[src/rtl/data_mem_arbiter.sv]
// data_mem_arbiter: shares the single-port data memory between the CPU load/store
//   path and a periodic display scanner that reads two bytes into display_word.
// Latency: CPU grant is combinational; load data and cpu_valid appear one cycle after the grant.
// Backpressure: the CPU holds cpu_req until cpu_gnt. A scan owns the port for two cycles and is
//   never interrupted. The CPU wins arbitration until a pending scan has waited STARVE_LIMIT grants.
//
// Ports:
//   clk, reset                 clock, asynchronous active-low reset
//   cpu_req/we/addr/wdata      CPU access request (held until granted)
//   cpu_gnt                    access granted this cycle (combinational)
//   cpu_valid, cpu_rdata       load data pulse; the data is held until the next load
//   mem_we/addr/wdata, mem_rdata   data_memory port (synchronous read)
//   display_word               {hi, lo} display bytes, updated atomically
//   scan_busy                  scanner owns the memory port this cycle
//   stall_count                cycles with cpu_req=1 and cpu_gnt=0 (only with ARB_STALL_COUNT_EN)
module data_mem_arbiter #(
    parameter int ADDR_W         = 8,
    parameter int DATA_W         = 8,
    parameter int REFRESH_CYCLES = 1000,
    parameter int STARVE_LIMIT   = 4,
    parameter logic [ADDR_W-1:0] DISP_ADDR_LO = ADDR_W'(254),
    parameter logic [ADDR_W-1:0] DISP_ADDR_HI = ADDR_W'(255)
) (
    input  logic              clk,
    input  logic              reset,
    input  logic              cpu_req,
    input  logic              cpu_we,
    input  logic [ADDR_W-1:0] cpu_addr,
    input  logic [DATA_W-1:0] cpu_wdata,
    output logic              cpu_gnt,
    output logic              cpu_valid,
    output logic [DATA_W-1:0] cpu_rdata,
    output logic              mem_we,
    output logic [ADDR_W-1:0] mem_addr,
    output logic [DATA_W-1:0] mem_wdata,
    input  logic [DATA_W-1:0] mem_rdata,
    output logic [15:0]       display_word,
    output logic              scan_busy
`ifdef ARB_STALL_COUNT_EN
    ,
    output logic [15:0]       stall_count
`endif
);

    localparam int RW = (REFRESH_CYCLES > 1) ? $clog2(REFRESH_CYCLES) : 1;
    localparam int SW = $clog2(STARVE_LIMIT + 1);
    localparam logic [RW-1:0] REFRESH_LAST = RW'(REFRESH_CYCLES - 1);
    localparam logic [SW-1:0] STARVE_MAX   = SW'(STARVE_LIMIT);

    typedef enum logic [1:0] {IDLE, SCAN_LO, SCAN_HI, SCAN_CAP} state_e;

    state_e            state_q;
    logic [RW-1:0]     refresh_cnt_q;
    logic              scan_pending_q;
    logic [SW-1:0]     starve_cnt_q;
    logic [DATA_W-1:0] lo_hold_q;
    logic [DATA_W-1:0] rdata_hold_q;
    logic              load_pend_q;
    logic [15:0]       display_word_q;

    logic arb_state;
    logic starved;
    logic scan_start;
    logic grant;
    logic refresh_tc;

    // Arbitration only happens when the scanner does not own the port.
    assign arb_state  = (state_q == IDLE) || (state_q == SCAN_CAP);
    assign starved    = (starve_cnt_q == STARVE_MAX);
    assign scan_start = arb_state && scan_pending_q && (!cpu_req || starved);
    assign grant      = arb_state && cpu_req && !scan_start;
    assign refresh_tc = (refresh_cnt_q == REFRESH_LAST);

    assign cpu_gnt      = grant;
    assign cpu_valid    = load_pend_q;
    // Load data is presented straight from the memory in the completion
    // cycle, then held from the capture register until the next load.
    assign cpu_rdata    = load_pend_q ? mem_rdata : rdata_hold_q;
    assign display_word = display_word_q;
    assign scan_busy    = (state_q == SCAN_LO) || (state_q == SCAN_HI);

    always_comb begin
        mem_we    = 1'b0;
        mem_addr  = '0;
        mem_wdata = '0;
        case (state_q)
            SCAN_LO: mem_addr = DISP_ADDR_LO;
            SCAN_HI: mem_addr = DISP_ADDR_HI;
            default: begin
                if (grant) begin
                    mem_we    = cpu_we;
                    mem_addr  = cpu_addr;
                    mem_wdata = cpu_wdata;
                end
            end
        endcase
    end

    always_ff @(posedge clk or negedge reset) begin
        if (!reset) begin
            state_q        <= IDLE;
            refresh_cnt_q  <= '0;
            scan_pending_q <= 1'b0;
            starve_cnt_q   <= '0;
            lo_hold_q      <= '0;
            rdata_hold_q   <= '0;
            load_pend_q    <= 1'b0;
            display_word_q <= '0;
        end else begin
            refresh_cnt_q <= refresh_tc ? '0 : refresh_cnt_q + RW'(1);

            // A terminal count while a scan is already pending is dropped;
            // the one consumed this cycle also absorbs a coincident count.
            if (scan_start) begin
                scan_pending_q <= 1'b0;
            end else if (refresh_tc) begin
                scan_pending_q <= 1'b1;
            end

            load_pend_q <= grant && !cpu_we;
            if (load_pend_q) begin
                rdata_hold_q <= mem_rdata;
            end

            case (state_q)
                SCAN_LO: state_q <= SCAN_HI;
                SCAN_HI: begin
                    lo_hold_q <= mem_rdata;
                    state_q   <= SCAN_CAP;
                end
                default: begin
                    // The high byte returns in SCAN_CAP; both bytes land together.
                    if (state_q == SCAN_CAP) begin
                        display_word_q <= {mem_rdata, lo_hold_q};
                    end
                    if (scan_start) begin
                        state_q      <= SCAN_LO;
                        starve_cnt_q <= '0;
                    end else begin
                        state_q <= IDLE;
                        if (grant && scan_pending_q && !starved) begin
                            starve_cnt_q <= starve_cnt_q + SW'(1);
                        end
                    end
                end
            endcase
        end
    end

`ifdef ARB_STALL_COUNT_EN
    logic [15:0] stall_cnt_q;
    assign stall_count = stall_cnt_q;

    always_ff @(posedge clk or negedge reset) begin
        if (!reset) begin
            stall_cnt_q <= '0;
        end else if (cpu_req && !grant && (stall_cnt_q != 16'hFFFF)) begin
            stall_cnt_q <= stall_cnt_q + 16'd1;
        end
    end
`endif

endmodule

[config.mk]
export PLATFORM = asap7
export DESIGN_NAME = data_mem_arbiter
export DESIGN_NICKNAME = d
export VERILOG_FILES = /design/src/rtl/data_mem_arbiter.sv
export SDC_FILE = /design/constraint.sdc
export NUM_CORES = 1
export LEC_CHECK = 0
export BUFFER_PORTS_ARGS = -buffer_cell BUFx2_ASAP7_75t_R
export CAP_MARGIN = 20
export CORE_AREA = 1.5 1.5 8.5 11.4
export CORNER = BC
export CTS_BUF_LIST = BUFx16f_ASAP7_75t_R
export DETAILED_ROUTE_END_ITERATION = 8
export DIE_AREA = 0 0 10 12.9
export HOLD_SLACK_MARGIN = 8.0
export PLACE_DENSITY = 0.78
export SYNTH_ARGS = -nofsm -noshare
export SYNTH_HDL_FRONTEND = slang
export SYNTH_SLANG_ARGS = --single-unit
[constraint.sdc]
# times in ps, capacitances in fF
create_clock -name clk -period 244 [get_ports clk]
set_input_delay 36.6 -clock clk [delete_from_list [all_inputs] [get_ports clk]]
set_output_delay 36.6 -clock clk [all_outputs]
set_load 1 [all_outputs]
==> Yosys cells after proc, flatten, opt, wreduce, memory -nomap -nowiden <==
Index checks and enable logic that the tools add are counted.
{ "word_totals": {"word_cells": 50, "output_inout_bits": 44, "regBits": 49, "in_bits": 28} }
{ "op_classes": {"eq_ne": 5, "reduce_logical": 20, "mux": 14, "add_sub_neg": 2, "n_bitwise": 1} }
{ "ops": {"columns": ["operator", "count"], "rows": [
  ["8-bit 2-to-1 mux", 4],
  ["8-bit case mux with 2 select lines", 1],
  ["10-bit by 1-bit adder with 10-bit output, second input constant", 1],
  ["10-bit equality test, second input constant", 1],
  ["10-bit 2-to-1 mux", 1],
  ["1-bit logical AND", 7],
  ["3-bit 2-to-1 mux", 2],
  ["1-bit 2-to-1 mux", 5],
  ["2-bit equality test, second input constant", 2],
  ["1-bit zero test", 4],
  ["2-bit case mux with 2 select lines", 1],
  ["2-bit AND reduction", 2],
  ["2-bit nonzero test", 2],
  ["3-bit by 1-bit adder with 3-bit output, second input constant", 1],
  ["3-bit equality test, second input constant", 1],
  ["1-bit logical OR", 3],
  ["2-bit by 1-bit equality test with 1-bit output, second input constant", 1],
  ["2-bit zero test", 1],
  ["2-bit OR reduction", 1],
  ["1-bit inverter", 1]
]} }

==> Logic depth before layout (Yosys ltp) <==
Gate-level depths: netlist of run 1.
{ "logic_depth": {"depth_word": 10, "depth_mapped": 6} }

==> Worst setup path before layout of run 1 <==
OpenSTA, ideal clock, no wires.
{ "synth_path": {"path_kind": "register -> output", "from": "register state_q[1]", "to": "output port mem_addr[0]", "required_ps": 207.4, "path_stages_with_launch": 7, "slack_ps": 46.6, "path_buffers": 2, "arrival_time_ps": 160.8, "cell_sequence": "DFFASRHQNx1 XNOR2x1 INVx2 OR4x1 BUFx6f BUFx6f AO21x2"} }
{ "synth_via": {"elab_chain_len": 8, "elab_cells_between_ends": 12} }
{ "synth_lines": {"columns": ["item", "line", "rtl"], "rows": [
  ["from (decl)", "52", "state_e state_q;"],
  ["from (signal assigned)", "101", "state_q <= IDLE;"],
  ["from (signal assigned)", "126", "SCAN_LO: state_q <= SCAN_HI;"],
  ["from (signal assigned)", "129", "state_q <= SCAN_CAP;"],
  ["2-bit equality test or 2-bit zero test (tied branches)", "68", "assign arb_state = (state_q == IDLE) || (state_q == SCAN_CAP);"],
  ["1-bit logical OR", "68", null],
  ["1-bit logical AND (2 in a row)", "70", "assign scan_start = arb_state && scan_pending_q && (!cpu_req || starved);"],
  ["1-bit zero test", "71", "assign grant = arb_state && cpu_req && !scan_start;"],
  ["1-bit logical AND", "71", null],
  ["8-bit 2-to-1 mux", "90", "if (grant) begin"],
  ["8-bit case mux with 2 select lines *", "86", "case (state_q)"],
  ["to (decl)", "34", "output logic [ADDR_W-1:0] mem_addr,"]
]} }
Mark *: on every way between the ends. The rest lies on a longest branch, timed or not.

==> Worst setup path in the final report of run 1 <==
Ends and elaborated chain as after synthesis.

==> results of run 1 <==
## metrics by stage
step                      util (%)  total power [µW]
final                         66.6              1600
after global routing          66.6              1660
after CTS                     66.6              1610
after detailed placement      63.8              1300
after global placement        63.8              1280
after floorplan                  -              1070
## worst min path at each step
stage,from,endpoint,slack [ps],cells after the start
finish,cpu_we,cpu_valid$_DFF_PN0_,18,3
global route,cpu_we,cpu_valid$_DFF_PN0_,17,3
CTS,cpu_we,cpu_valid$_DFF_PN0_,17,3
detailed placement,rdata_hold_q[7]$_DFF_PN0_,rdata_hold_q[7]$_DFF_PN0_,44,2
global placement,rdata_hold_q[1]$_DFF_PN0_,rdata_hold_q[1]$_DFF_PN0_,44,2
floorplan,reset,cpu_valid$_DFF_PN0_,20,0
## flip-flops by register name, indices dropped and copies added, names as in the netlist
register and cells:
display_word 16, refresh_cnt_q 10, lo_hold_q 8, rdata_hold_q 8, starve_cnt_q 3, state_q 2, cpu_valid 1, scan_pending_q 1
## power breakdown
group / internal (µW) / switching, µW
Clock: 190 / 114
Combinational: 400 / 344
Sequential: 458 / 91.6
## placed cells by master (no fill, tap or decap)
master       synthesis  routed
INVx2                1       2
OR3x1                6       6
AO21x2               8       8
OR5x1                1       1
AND3x1              22      22
OA211x2              3       3
BUFx6f               2       1
OA21x2              17      17
XOR2x2               4       4
AND5x1               2       2
TIEHIx1              1      49
BUFx3                0       2
XNOR2x1              1       1
NAND2x1             20      20
AND2x2              15      15
OR2x2                2       2
OR4x1                3       3
INVx4                0       1
BUFx2               10      71
AOI22x1              1       1
AO21x1              19      19
OR4x2                0       1
NOR2x1               9       9
INVx1               31      31
BUFx16f              0       5
OAI21x1              7       7
DFFASRHQNx1         49      49
## routing by layer
metal / share of wire (%) / track usage (%) / vias to the layer above
M1: - / - / 945
M2: 35 / 12.8 / 1318
M3: 51 / 13.7 / 128
M4: 9.7 / 3.09 / 30
M5: 4.0 / 2.26 / 0
M6: 0 / 0 / 0
M7: 0 / 0 / -
## timing repair
item                                    in CTS  in global routing
endpoints found under the setup margin      18                  0
setup buffers                                0                  0
endpoints found under the hold margin        0                  0
resized for setup                            1                  0
## cell type report
| class | count | share of cell area [%] |
|---|---|---|
| sequential | 49 | 41.2 |
| clock inverter | 2 | 0.324 |
| timing repair buffer | 74 | 12.2 |
| multi-input combinational | 141 | 30.2 |
| tap | 72 | 4.66 |
| clock buffer | 5 | 3.56 |
| inverter | 32 | 3.14 |
| tie | 49 | 4.76 |
## tightest hold or removal path, delay by kind of cell
kind	cells	cell delay, ps
AND/OR/NAND/NOR	1	10
buffers and inverters	2	15
## logic make-up after synthesis
logic type	count (synthesis)	share of synthesized area (%)
AOI/OAI and AO/OA	55	16.0
xor gates and xnor gates	5	2.36
buffers and inverters	44	7.05
DFF	49	53.8
other	1	0.127
and+or+nand+nor	80	20.7
==> results.cfg, run 1 <==
[logic_synthesis]
netlist.area_leader.share_pct = 53.8
netlist_top_cells_count = 49 x DFFASRHQNx1, 31 x INVx1, 22 x AND3x1
synth_area_leaders = DFFASRHQNx1 54%, AND3x1 5.6%, NAND2x1 5.1%
ys_async_sr_fraction_pct = 100
synth_seq_cells = 49
ys.flop_type = DFFASRHQNx1
syn_area_um2 = 34.5
post_synth.cell_area_avg_um2 = 0.148
synth_cell_types = 23
ys_warn_count = 1
yosysMostFrequentCell = DFFASRHQNx1
synth_largest_area_cell = DFFASRHQNx1
seq_area_frac_synth_pct = 53.8
synth_cells = 234

[clocking]
clkTransAtPathRegs_ps = 9
cts_hold_buf = 0
cts.sinks = 49
ctsLongestPathBuffers = 2
htree_levels = 2
cts-buffers-inserted = 5
ctsRootBufferMaster = BUFx16f
clock_latency_ps = 32
cts_tree = done

[run_status]
status = finished clean

[detailed_routing]
vias = 2421
viasPerCell = 5.71
antenna_left = 0
dr_wl_m3_um = 341
wl_um = 671
wl_m4_um = 65
wl_m2_um = 236
first_pass_iters = 2
wl_per_cell_um = 1.58
drcViolationCount = 0
drt_iter0_markers = 39

[pwr]
p_leak_uw = 0.0216
ir_worst_vdd_uv = 8090
powerDensity_nw_per_um2 = 35500

[grt]
grt_max_degree = 50
grt_pass1_vias = 2367
overflow = 0
grt_pass1_wl_mm = 1.10
grt_usage_pct = 6.53

[sta]
fmax_ghz = 4.23
whs_ps = 17.7
setup_violations = 0
relSlewSlack_pct = 50.0
finalHoldViolations = 0
fin_skew_ps = 2.29
fin_ws_ps = 7.72
tns_ps = 0
period_share_pct = 96.8
grt_setup_unrepaired = no
final.min_clock_period_ps = 236
worst_pin_slew_ps = 160
slew_viol_final = 0

[floorplanning]
die_area_um2 = 129
core_um2 = 67.7
ios = 72
die_x_um = 10
start_util_pct = 51.0
fp.dieH_um = 12.9
row_count = 36

[cells_and_area]
nFillCells = 375
final_nets = 380
multi_input_area_um2 = 13.6
diodes = 0
seqCellArea_um2 = 18.6
fin_cells = 424
drive_gt1_share_pct = 37.5
fin_area_um2 = 45.1
syn2layout_area_growth_pct = 30.5

[min_path]
timing.hold.worst.class = in2reg

[placement]
gp_congestion = 0.537
io_buffer_count = 71
hpwl_um = 510
dpl.cell_count = 416
place_ws_ps = 14.2
dpl-instance-area_um2 = 43.2

[worst_setup_path]
worstSetupEndpoint = mem_addr[0]
rr_startpoint = refresh_cnt_q[0]$_DFF_PN0_
worst_setup_path_start_kind = flop
critPathTopFamily = flip-flops
cp_num_cells = 5
cpMaxStageDelayCell = DFFASRHQNx1
cp-end-kind = primary output
critPathLaunch = state_q[1]$_DFF_PN0_
worstPathCellList = XNOR2x1 -> INVx2 -> OR4x2 -> AO21x2 -> BUFx2
ff2ff_path_depth = 3
path_max_fanout = 10
reg2reg_slack_ps = 68
critPathRequiredTime_ps = 207
crit_buf_inv = 2
cp_data_arrival_time_ps = 200
r2r-end = refresh_cnt_q[5]$_DFF_PN0_
path_class = reg2out
cpPeakStageDelay_ps = 50

[job]
max_cap_viol_count = 0
Power figures use the tool's default switching activity.
==> run 2: changes to the inputs <==
REMOVE_ABC_BUFFERS = 1   (was unset)
==> run 2 against run 1 <==
Cell area about the same. Clock power hardly changed. Non-clock buffer count unchanged. Combinational power decreased by 0.7%. Critical path type unchanged.
==> results.cfg, run 2 (synthesized netlist as in run 1, its figures left out) <==
[clocking]
post_cts_resized = 1
ctsLongestPathBuffers = 2
clkTransAtPathRegs_ps = 9
cts_hold_buf = 0
clock_latency_ps = 32
cts.sinks = 49
cts-buffers-inserted = 5
ctsRootBufferMaster = BUFx16f
htree_levels = 2
postCtsSetupBuffers = 0
cts_tree = done

[detailed_routing]
first_pass_iters = 2
wl_um = 639
drcViolationCount = 0
wl_per_cell_um = 1.50
drt_iter0_markers = 46
antenna_left = 0
viasPerCell = 5.74
vias = 2440

[floorplanning]
start_util_pct = 51.0
core_um2 = 67.7
fp.dieH_um = 12.9
die_x_um = 10
die_area_um2 = 129
ios = 72
row_count = 36

[cells_and_area]
diodes = 0
final_nets = 380
nFillCells = 377
most-common-layout-cells = 71 x BUFx2, 49 x DFFASRHQNx1, 49 x TIEHIx1
syn2layout_area_growth_pct = 30.4
fin_cells = 425
final_common_cell = BUFx2
largest_register_ffs = 16
fin_area_um2 = 45.0
drive_gt1_share_pct = 37.1

[worst_setup_path]
cp-end-kind = primary output
worst_setup_path_start_kind = flop
path_max_fanout = 10
cp_data_arrival_time_ps = 200
critPathRequiredTime_ps = 207
path_class = reg2out

[sta]
finalHoldViolations = 0
final.min_clock_period_ps = 237
fin_skew_ps = 2.17
fmax_ghz = 4.23
whs_ps = 18.1
worst_pin_slew_ps = 158
slew_viol_final = 0
period_share_pct = 97.0
relSlewSlack_pct = 50.5
grt_setup_unrepaired = no
tns_ps = 0
setup_violations = 0

[placement]
dpl.cell_count = 416
hpwl_um = 475
gp_congestion = 0.517
io_buffer_count = 71
dpl-instance-area_um2 = 43.1

[grt]
grt_usage_pct = 6.22
grt_max_degree = 50
grt_pass1_wl_mm = 1.06
grt_pass1_vias = 2340
overflow = 0

[min_path]
timing.hold.worst.class = in2reg

[pwr]
ir_worst_vdd_uv = 8130
powerDensity_nw_per_um2 = 35300
p_leak_uw = 0.0215
power.total_uw = 1590

[job]
max_cap_viol_count = 0

[run_status]
status = finished clean
run 2: changes by cell type in the layout (fill, tap and decap cells not counted), sizes merged:
cell / previous run / this run
INV: 34 / 35
run 2: stage by stage:
| stage | setup slack [ps] | utilization [%] |
|---|---|---|
| final | 7.43 | 66.5 |
| after global placement | 17.5 | 63.7 |
| after detailed placement | 14.0 | 63.7 |
| after CTS | 6.70 | 66.5 |
| after floorplan | -0.354 | - |
| after global routing | 0.381 | 66.5 |
run 2: final cells by class:
| cell class | instances | area [µm²] | share of cell area [%] |
|---|---|---|---|
| multi-input combinational | 141 | 13.6 | 30.2 |
| clock inverter | 3 | 0.175 | 0.388 |
| inverter | 32 | 1.41 | 3.14 |
| clock buffer | 5 | 1.60 | 3.56 |
| tie | 49 | 2.14 | 4.76 |
| timing repair buffer | 74 | 5.44 | 12.1 |
| sequential | 49 | 18.6 | 41.2 |
| tap | 72 | 2.10 | 4.66 |
run 2: critical path: stages (launching register included):
cell         delay, ps
DFFASRHQNx1         50
XNOR2x1             26
INVx2               11
OR4x2               41
AO21x2              23
BUFx2               14
run 2: where the power goes:
group,internal [µW],switching (µW),leakage (µW),total [µW]
Combinational,399,340,0.0141,739
Sequential,458,88.1,0.00566,546
Clock,191,114,0.00173,305
run 2: routing by layer:
layer	global-route usage, %	wire length (µm)	share of wire (%)
M2	12.5	219	34
M3	12.2	309	48
M4	2.55	66	10
M5	3.33	44	6.9
M6	0	0	0
M7	0	0	0
run 2: path summary, 6_finish.rpt:
kind                                            start                     endpoint  slack (ps)  depth (start not counted)
min                                            cpu_we          cpu_valid$_DFF_PN0_          18                          3
max in group asynchronous                       reset  display_word[5]$_DFFE_PN0P_         178                          1
max                              state_q[1]$_DFF_PN0_                  mem_addr[4]           7                          5
min in group asynchronous                       reset    rdata_hold_q[6]$_DFF_PN0_          32                          1
max reg2reg                refresh_cnt_q[0]$_DFF_PN0_   refresh_cnt_q[5]$_DFF_PN0_          67                          3
min reg2reg                refresh_cnt_q[0]$_DFF_PN0_   refresh_cnt_q[0]$_DFF_PN0_          43                          0
==> run 3: changes to the inputs <==
PLACE_DENSITY = 0.79   (was 0.78)
==> run 3 against run 2 <==
First-iteration DRC count is 17% higher. Final cell count stayed put. Fmax barely moved. Global-route usage is 0.30 points higher. Non-clock buffer count increased by 1. Die area did not move. Hold slack better by 0.11 ps.
==> results.cfg, run 3 (synthesized netlist as in run 1, its figures left out) <==
[run_status]
status = finished clean

[grt]
grt_pass1_vias = 2372
grt_pass1_wl_mm = 1.10
grt_max_degree = 50
overflow = 0
grt_usage_pct = 6.52

[worst_setup_path]
cp_data_arrival_time_ps = 200
r2r-end = refresh_cnt_q[6]$_DFF_PN0_
cp-end-kind = primary output
critPathRequiredTime_ps = 207
path_max_fanout = 10
path_class = reg2out
worst_setup_path_start_kind = flop
reg2reg_slack_ps = 66
rr_startpoint = refresh_cnt_q[5]$_DFF_PN0_
ff2ff_path_depth = 3

[min_path]
timing.hold.worst.class = in2reg
hold_path_end = cpu_valid$_DFF_PN0_
worstHoldStart = cpu_we
min_path_cells = 3

[floorplanning]
start_util_pct = 51.0
row_count = 36
fp.dieH_um = 12.9
core_um2 = 67.7
die_area_um2 = 129
die_x_um = 10
ios = 72

[clocking]
cts.sinks = 49
cts-buffers-inserted = 5
htree_levels = 2
clkTransAtPathRegs_ps = 9
cts_tree = done
ctsLongestPathBuffers = 2
ctsRootBufferMaster = BUFx16f
cts_hold_buf = 0
clock_latency_ps = 33

[placement]
gp_congestion = 0.509
dpl.cell_count = 417
io_buffer_count = 71
hpwl_um = 505
dpl-instance-area_um2 = 43.2
place_ws_ps = 14.5

[detailed_routing]
vias = 2429
wl_per_cell_um = 1.54
drcViolationCount = 0
viasPerCell = 5.72
dr_wl_m3_um = 340
drt_iter0_markers = 54
antenna_left = 0
wl_m4_um = 66
wl_um = 656
wl_m2_um = 206
first_pass_iters = 3

[cells_and_area]
nFillCells = 368
fin_cells = 425
final_util_pct = 66.6
final_common_cell = BUFx2
diodes = 0
largest_register_ffs = 16
fin_area_um2 = 45.1
syn2layout_area_growth_pct = 30.6
final_nets = 381
most-common-layout-cells = 71 x BUFx2, 49 x DFFASRHQNx1, 49 x TIEHIx1
drive_gt1_share_pct = 37.7

[sta]
period_share_pct = 96.9
worst_pin_slew_ps = 170
fin_ws_ps = 7.64
final.min_clock_period_ps = 236
fin_skew_ps = 3.15
fmax_ghz = 4.23
relSlewSlack_pct = 47.0
grt_setup_unrepaired = no
slew_viol_final = 0
tns_ps = 0
finalHoldViolations = 0
setup_violations = 0

[pwr]
ir_worst_vdd_uv = 8380
powerDensity_nw_per_um2 = 35300
p_leak_uw = 0.0216

[job]
max_cap_viol_count = 0
run 3: final cells by class:
type | instances | area [µm²] | area share (%)
well taps | 72 | 2.10 | 4.66
clock inverters | 2 | 0.131 | 0.291
tie cells | 49 | 2.14 | 4.75
flip-flops and latches | 49 | 18.6 | 41.2
repair buffers | 75 | 5.53 | 12.3
multi-input cells | 141 | 13.6 | 30.1
inverters | 32 | 1.41 | 3.14
clock buffers | 5 | 1.60 | 3.56
run 3: worst max path at each step:
stage | startpoint | cells past startpoint | to
after global routing | state_q[1]$_DFF_PN0_ | 5 | mem_addr[3]
final | state_q[1]$_DFF_PN0_ | 5 | mem_addr[3]
after CTS | state_q[1]$_DFF_PN0_ | 5 | mem_addr[3]
after detailed placement | state_q[1]$_DFF_PN0_ | 5 | mem_addr[7]
after floorplan | state_q[0]$_DFF_PN0_ | 4 | mem_addr[0]
after global placement | state_q[1]$_DFF_PN0_ | 5 | mem_addr[1]
run 3: what timing repair did:
action | 4_1_cts | 5_1_grt
resized for setup | 1 | 0
setup buffers | 0 | 0
endpoints found under the setup margin | 18 | 0
run 3: power breakdown:
| part | switching [µW] | internal [µW] |
|---|---|---|
| Sequential | 83.1 | 458 |
| Clock | 111 | 190 |
| Combinational | 350 | 400 |
run 3: critical path, cell delays in order (launching register included):
cell and delay [ps]:
DFFASRHQNx1 50, XNOR2x1 26, INVx2 11, OR4x2 41, AO21x2 23, BUFx2 14
run 3: metal layers:
| layer | track usage, % | up-vias | part of all wire (%) |
|---|---|---|---|
| M3 | 13.7 | 136 | 52 |
| M4 | 2.68 | 47 | 10 |
| M6 | 0 | 0 | 0 |
| M1 | - | 947 | - |
| M2 | 12.1 | 1297 | 31 |
| M5 | 3.39 | 2 | 6.4 |
| M7 | 0 | - | 0 |
run 3: per-stage QoR:
stage | hold WS (ps) | power (µW)
after floorplan | 19.7 | 1050
after global placement | 43.9 | 1280
after detailed placement | 44.4 | 1300
after CTS | 17.7 | 1610
after global routing | 18.0 | 1650
final | 18.2 | 1590
